File: src/rtl/prod_accum.sv
// rtl/prod_accum.sv - accumulates a fixed number of products into one handshaked result
//
// Purpose:
//   Sums N_TERMS unsigned products from the upstream multiplier into one
//   AW-bit result. Products are accepted one per cycle with valid/ready.
//   The completed result is held until the consumer takes it.
//
// Build option:
//   PROD_ACCUM_SAT_EN  defined   : a sum past 2^AW-1 clamps to 2^AW-1
//                      undefined : a sum past 2^AW-1 wraps modulo 2^AW
//   ovf is set in both cases. Handshake and latency are the same in both builds.
//
// Ports:
//   clk        rising-edge clock
//   reset      synchronous active-high reset
//   clr        synchronous abort; gives the same register values as reset
//   in_valid   prod is valid this cycle
//   in_ready   block can accept prod this cycle (state ACCUM)
//   prod       unsigned product, PW bits
//   out_valid  acc_out holds a completed result (state HOLD)
//   out_ready  consumer takes the result this cycle
//   acc_out    completed unsigned sum, AW bits
//   ovf        overflow during the current or held result
//   term_cnt   products accepted so far in the current result
module prod_accum #(
  parameter  int PW      = 16,
  parameter  int AW      = 24,
  parameter  int N_TERMS = 4,
  localparam int CW      = $clog2(N_TERMS + 1)
) (
  input  logic          clk,
  input  logic          reset,
  input  logic          clr,
  input  logic          in_valid,
  output logic          in_ready,
  input  logic [PW-1:0] prod,
  output logic          out_valid,
  input  logic          out_ready,
  output logic [AW-1:0] acc_out,
  output logic          ovf,
  output logic [CW-1:0] term_cnt
);

  typedef enum logic {
    ACCUM = 1'b0,
    HOLD  = 1'b1
  } state_e;

  localparam logic [CW-1:0] LAST_TERM = CW'(N_TERMS - 1);
  localparam logic [CW-1:0] ALL_TERMS = CW'(N_TERMS);

  state_e        state_q;
  logic [AW-1:0] acc_q;
  logic [AW-1:0] acc_out_q;
  logic [CW-1:0] cnt_q;
  logic          ovf_q;
  logic          in_ready_q;
  logic          out_valid_q;

  logic [AW:0]   sum_wide;
  logic          sum_carry;
  logic [AW-1:0] sum_d;

  // The sum is one bit wider than the accumulator, so the top bit is the overflow flag.
  assign sum_wide  = {1'b0, acc_q} + {{(AW + 1 - PW){1'b0}}, prod};
  assign sum_carry = sum_wide[AW];

`ifdef PROD_ACCUM_SAT_EN
  // Once clamped, acc_q sits at all-ones. Any further nonzero add carries again,
  // so the value stays clamped.
  assign sum_d = sum_carry ? {AW{1'b1}} : sum_wide[AW-1:0];
`else
  assign sum_d = sum_wide[AW-1:0];
`endif

  always_ff @(posedge clk) begin
    if (reset || clr) begin
      state_q     <= ACCUM;
      acc_q       <= '0;
      acc_out_q   <= '0;
      cnt_q       <= '0;
      ovf_q       <= 1'b0;
      in_ready_q  <= 1'b1;
      out_valid_q <= 1'b0;
    end else begin
      case (state_q)
        ACCUM: begin
          if (in_valid) begin
            if (sum_carry) begin
              ovf_q <= 1'b1;
            end
            if (cnt_q == LAST_TERM) begin
              acc_out_q   <= sum_d;
              acc_q       <= '0;
              cnt_q       <= ALL_TERMS;
              state_q     <= HOLD;
              in_ready_q  <= 1'b0;
              out_valid_q <= 1'b1;
            end else begin
              acc_q <= sum_d;
              cnt_q <= cnt_q + CW'(1);
            end
          end
        end
        HOLD: begin
          // No same-cycle bypass: in_ready returns only on the cycle after the take.
          if (out_ready) begin
            state_q     <= ACCUM;
            cnt_q       <= '0;
            ovf_q       <= 1'b0;
            in_ready_q  <= 1'b1;
            out_valid_q <= 1'b0;
          end
        end
        default: begin
          state_q <= ACCUM;
        end
      endcase
    end
  end

  assign in_ready  = in_ready_q;
  assign out_valid = out_valid_q;
  assign acc_out   = acc_out_q;
  assign ovf       = ovf_q;
  assign term_cnt  = cnt_q;

endmodule

File: config.mk
export PLATFORM = ihp-sg13g2
export DESIGN_NAME = prod_accum
export DESIGN_NICKNAME = d
export VERILOG_FILES = /design/src/rtl/prod_accum.sv
export SDC_FILE = /design/constraint.sdc
export NUM_CORES = 1
export LEC_CHECK = 0
export BUFFER_PORTS_ARGS = -buffer_cell sg13g2_buf_4
export CAP_MARGIN = 10
export CORE_MARGIN = 20
export CORE_UTILIZATION = 59
export CTS_BUF_LIST = sg13g2_buf_16
export CTS_CLUSTER_SIZE = 7
export DETAILED_ROUTE_END_ITERATION = 16
export PLACE_DENSITY = 0.84
export SLEW_MARGIN = 40
export SYNTH_ARGS = -nofsm -noshare
export SYNTH_HDL_FRONTEND = slang
export SYNTH_SLANG_ARGS = --single-unit
File: constraint.sdc
create_clock -name clk -period 2 [get_ports clk]
set_input_delay 0.4 -clock clk [delete_from_list [all_inputs] [get_ports clk]]
set_output_delay 0.4 -clock clk [all_outputs]
set_load 0.05 [all_outputs]
==> key figures, run 1 <==
Power
  – Flop pwr share: 0.555
  – Pleak: approximately 0.22 µW
  – Worst VDD drop: approximately 3.9 mV
  – Pint: 2280 µW
  – NetSw: between 500 and 600 µW
  – Clock share of power: 0.348
  – Switch share: 0.180
  – Comb power frac: 0.097
  – Power per cell area: 336 nW/µm²

Clocking
  – Worst-path clk slew: around 0.02 ns
  – CTS tree: built
  – PostCTS Resize Cnt: 0
  – Clock buffer depth: 2
  – Htree depth: 3
  – Worst-skew pair later-pin latency: about 0.16 ns
  – Post-CTS setup buffer count: 0
  – Hold buffers post-CTS: 0
  – Clk sink count: 55
  – TritonCTS buffer count: 9
  – Root buffer cell: buf_16

Critical path
  – Critical R2R Launch: acc_q[11]$_SDFFE_PP0P_
  – Arr. time, crit path: around 1.9 ns
  – Setup CP Type: input port to flop
  – Crit-path max FO: 8
  – CP Launch Type: input port
  – Worst EP required: 2.03 ns
  – Critical Path Sink Type: flop
  – CP startpoint: prod[10]

Timing
  – Slew Viols, Final: 0
  – Final setup TNS: 0 ns
  – Slew headroom: 0.859
  – Tcrit/Tclk final: 0.934
  – Tightest hold margin: approximately 0.30 ns
  – Fin. Hold Viols: 0
  – Max-fanout violation count: 0
  – Max Freq: between 500 and 600 MHz
  – Min Tclk post-route: around 1.9 ns
  – Setup violations, final: 0
  – RSZ-0062 raised after global routing: no
  – Worst Max-Slew Pin Slew: 0.354 ns
  – Setup Skew: 0.00307 ns

Cells and area
  – N_diodes: 0
  – Most frequent cells in the layout: 55 x dfrbpq_1, 55 x tiehi, 51 x buf_4
  – FF+latch area: 2690 µm²
  – Share of cells above drive strength 1: 0.118
  – Nets: between 600 and 700
  – Number of fillers in the final layout: slightly below 500
  – Footprint of the multi-input gates: roughly 3700 µm²
  – Layout area overhead: 20.9%

Synth
  – Main combinational cell family by area after synthesis: simple AND/OR/NAND/NOR gates
  – Seq cells post-synth: 55
  – Post-synthesis mux area share: 0.00529
  – Mean post-synth cell area: 14.0 µm²
  – Yosys cell types: 36
  – Sequential area share after synthesis: 0.393
  – Synth warn: 1
  – Top FF cell, synth: dfrbpq_1
  – Post-synthesis compound-gate area fraction: 0.181
  – Mapped cell area: slightly below 7000 µm²
  – Simple-gate share of the synthesized area: 0.297
  – Mapped Cells: around 490
  – XOR/XNOR share of the synthesized area: 0.0487

Run status
  – Status: complete, no violations

Placement
  – RD Place Congestion: approximately 0.51
  – PortBufs: 50
  – Placed wire-length estimate: roughly 11 mm

Drt
  – Metal4 wire length: 780 µm
  – Wire length on Metal3: about 6.0 mm
  – ANT nets after route: 0
  – Vias per Instance: ~6.4
  – WL per Instance: around 24 µm
  – Drt pass-1 iters: 4
  – Iter 0 DRT Violations: approximately 310
  – Drt total wl: 14.4 mm
  – Metal2 wire length: roughly 7.6 mm
  – Via count: around 3,800
  – DRC viols: 0

Floorplan
  – Initial core utilization: 0.625
  – IO Pins: a little over 50
  – Die H: approximately 150 µm
  – Die area: approximately 22,000 µm²
  – Tap cells: 0
  – Die W: between 100 and 150 µm
  – Floorplan row count: 27
  – Core outline area: about 11,000 µm²

GRT
  – Wire length of the first global-routing pass: roughly 23 mm
  – GR Util All Layers: 0.0913
  – Largest net degree at the start of global routing: 9
  – Total congestion overflow: 0
  – Initial antenna violation count: 0
  – Vias in the first global route: 3,742

Min path
  – Hold_sp: acc_out[4]$_SDFFE_PP0P_
  – Hold Path Class: flop to flop

Flow run
  – Max-Cap Viols: 0
worst max-delay path, cell delays in order:
cell      delay, ns
buf_4          0.09
and2_1         0.13
a221oi_1       0.05
o21ai_1        0.28
nand3_1        0.21
a22oi_1        0.22
or2_2          0.20
buf_2          0.12
nand3b_1       0.10
a21oi_1        0.09
power by group through the flow:
stage	registers (µW)	clock network, µW	logic [µW]
floorplan	1550	0	198
global placement	1550	0	250
detailed placement	1560	0	259
CTS	1540	981	264
global route	1550	1020	298
finish	1540	969	271
layer usage:
| metal | vias up | global-route usage | part of all wire |
|---|---|---|---|
| Metal1 | 1926 | - | - |
| Metal2 | 1751 | 0.246 | 0.53 |
| Metal3 | 142 | 0.133 | 0.42 |
| Metal4 | 0 | 0.00107 | 0.054 |
| Metal5 | - | 0 | 0 |
flip-flops by register name, indices dropped and copies added, names as in the netlist:
register and cells:
state_q 1, acc_out 24, in_ready 1, ovf 1
term_cnt 3, out_valid 1, acc_q 24
layout make-up:
cell class | instances | area share
repair buffers | 86 | 0.120
clock buffers | 9 | 0.0492
clock inverters | 1 | 0.000657
multi-input cells | 369 | 0.440
tie cells | 55 | 0.0482
inverters | 25 | 0.0164
flip-flops and latches | 55 | 0.325
final timing paths:
check	to	slack, ns	depth (start not counted)
hold / removal	acc_out[4]$_SDFFE_PP0P_	0.30	2
setup / recovery	acc_q[16]$_SDFFE_PP0P_	0.13	10
hold reg to reg	acc_out[4]$_SDFFE_PP0P_	0.30	2
setup reg to reg	acc_q[16]$_SDFFE_PP0P_	0.17	9
synthesized netlist by cell type (all sizes together), types with 7 or more instances:
cell type  instances  share of area
dfrbpq            55           0.39
a21oi             44          0.059
nand2             43          0.046
buf               41          0.054
nor2              41          0.044
o21ai             40          0.053
nand3             37          0.049
inv               25          0.020
nor3              25          0.034
xnor2             19          0.040
a22oi             17          0.027
a21o              16          0.030
and2              13          0.017
nand4             12          0.019
nand2b             9          0.012
or2                9          0.012
nor4               7          0.016
stage by stage:
step / util / worst slack (ns) / cell area (µm²) / instances / total power (µW)
2_1_floorplan: - / 0.305 / 7250 / 545 / 1740
3_3_place_gp: 0.718 / 0.113 / 7880 / 590 / 1800
3_5_place_dp: 0.718 / 0.00972 / 7880 / 590 / 1810
4_1_cts: 0.755 / 0.181 / 8290 / 600 / 2790
5_1_grt: 0.755 / 0.00305 / 8290 / 600 / 2860
6_report: 0.755 / 0.132 / 8290 / 600 / 2780
logic make-up (layout without fill, tap and decap cells):
kind of cell           Yosys count  in the layout
AND/OR/NAND/NOR                221            221
AO/OA/AOI/OAI                  123            123
buffers and inverters           66            121
other                            1             55
XOR/XNOR                        23             23
multiplexers                     2              2
flip-flops                      55             55
Power figures use the tool's default switching activity.
==> run 2, diff against run 1 <==
Settings changed: RECOVER_POWER set to 50.
==> key figures, run 2 (synthesized netlist as in run 1, its figures left out) <==
Critical path
  – Critical R2R Launch: acc_q[11]$_SDFFE_PP0P_
  – CP Launch Type: input port
  – Crit-path max FO: 8
  – R2r worst-path depth: 9
  – R2R Setup Slk: ~0.17 ns
  – Critical Path Sink Type: flop
  – CP startpoint: prod[10]
  – Setup CP Type: input port to flop
  – Arr. time, crit path: between 1.5 and 2 ns
  – Worst reg2reg path endpoint: acc_q[19]$_SDFFE_PP0P_
  – Worst EP required: 2.03 ns

Power
  – Pleak: roughly 0.23 µW
  – NetSw: around 510 µW
  – Comb power frac: 0.097
  – Worst VDD drop: 3.92 mV
  – Pint: 2280 µW
  – Flop pwr share: 0.554
  – Power per cell area: ~350 nW/µm²
  – Clock share of power: 0.349
  – Switch share: 0.181

Min path
  – Hold depth: 2
  – WHS Endpoint: acc_out[4]$_SDFFE_PP0P_
  – Hold Path Class: flop to flop
  – Hold_sp: acc_out[4]$_SDFFE_PP0P_

GRT
  – Largest net degree at the start of global routing: 9
  – GR Util All Layers: 0.0913
  – Initial antenna violation count: 0
  – Total congestion overflow: 0
  – Wire length of the first global-routing pass: approximately 23 mm
  – Vias in the first global route: approximately 3,700

Timing
  – Fin. Hold Viols: 0
  – Worst Max-Slew Pin Slew: between 0.3 and 0.4 ns
  – Setup Skew: between 0.003 and 0.004 ns
  – Setup violations, final: 0
  – Max Freq: 533 MHz
  – Tcrit/Tclk final: 0.938
  – Max-fanout violation count: 0
  – Slew Viols, Final: 0
  – RSZ-0062 raised after global routing: no
  – Slew headroom: 0.864
  – Final setup TNS: 0 ns
  – Min Tclk post-route: roughly 1.9 ns
  – Tightest hold margin: around 0.3 ns

Run status
  – Status: complete, no violations

Clocking
  – Clock buffer depth: 2
  – Htree depth: 3
  – Root buffer cell: buf_16
  – Hold buffers post-CTS: 0
  – Worst-path clk slew: about 0.020 ns
  – Clk sink count: 55
  – TritonCTS buffer count: 9
  – PostCTS Resize Cnt: 0
  – Worst-skew pair later-pin latency: 0.16 ns
  – CTS tree: built
  – Post-CTS setup buffer count: 0

Cells and area
  – Layout area overhead: 17.6%
  – Number of fillers in the final layout: between 500 and 600
  – Most common cell after layout, fill and taps aside: buf_1
  – Nets: between 600 and 700
  – N_diodes: 0
  – Share of cells above drive strength 1: 0.0650
  – Most frequent cells in the layout: 65 x buf_1, 55 x dfrbpq_1, 55 x tiehi

Floorplan
  – Initial core utilization: 0.625
  – Die W: between 100 and 150 µm
  – Tap cells: 0
  – Core outline area: 11,000 µm²
  – Die area: between 20,000 and 25,000 µm²
  – Die H: approximately 150 µm
  – IO Pins: between 50 and 60
  – Floorplan row count: 27

Placement
  – RD Place Congestion: around 0.51
  – Placed wire-length estimate: between 10 and 15 mm
  – PortBufs: 50

Drt
  – Vias per Instance: ~6.4
  – WL per Instance: 24.2 µm
  – Drt pass-1 iters: 5
  – DRC viols: 0
  – Via count: ~3,800
  – Iter 0 DRT Violations: 299
  – ANT nets after route: 0
  – Drt total wl: 14.5 mm

Flow run
  – Max-Cap Viols: 0
run 2: layer usage:
layer / track usage / wire (µm) / vias up
Metal3: 0.133 / 6070 / 148
Metal2: 0.246 / 7610 / 1755
Metal5: 0 / 0 / -
Metal4: 0.00107 / 822 / 0
Metal1: - / - / 1928
run 2: critical path, cell delays in order:
cell	delay, ns
buf_4	0.09
and2_1	0.13
a221oi_1	0.05
o21ai_1	0.28
nand3_1	0.21
a22oi_1	0.22
or2_2	0.20
buf_2	0.13
a22oi_1	0.08
a21oi_1	0.11
run 2: stage by stage:
step                      setup slack [ns]  cells  power (µW)   util  instance area, µm²
after CTS                            0.181    600        2790  0.755                8290
final                                0.124    600        2790  0.735                8070
after global routing               0.00305    600        2860  0.735                8070
after global placement               0.113    590        1800  0.718                7880
after detailed placement           0.00972    590        1810  0.718                7880
after floorplan                      0.305    545        1740      -                7250
run 2: final cells by class:
cell class | instances | area, µm² | share of cell area
multi-input cells | 369 | 3650 | 0.453
flip-flops and latches | 55 | 2690 | 0.334
repair buffers | 86 | 771 | 0.0956
clock buffers | 9 | 408 | 0.0506
tie cells | 55 | 399 | 0.0495
inverters | 25 | 136 | 0.0169
clock inverters | 1 | 5.44 | 0.000675
run 2: worst max path at each step:
stage | end | depth (start not counted)
after detailed placement | acc_q[16]$_SDFFE_PP0P_ | 10
after CTS | acc_q[16]$_SDFFE_PP0P_ | 10
after global placement | acc_q[17]$_SDFFE_PP0P_ | 10
after floorplan | acc_out[11]$_SDFFE_PP0P_ | 10
after global routing | acc_q[19]$_SDFFE_PP0P_ | 10
final | acc_q[19]$_SDFFE_PP0P_ | 10
run 2: power groups by stage:
| stage | Clock (µW) | Combinational, µW | Sequential, µW |
|---|---|---|---|
| 2_1_floorplan | 0 | 198 | 1550 |
| 3_3_place_gp | 0 | 250 | 1550 |
| 3_5_place_dp | 0 | 259 | 1560 |
| 4_1_cts | 981 | 264 | 1540 |
| 5_1_grt | 1020 | 296 | 1550 |
| 6_report | 972 | 269 | 1540 |
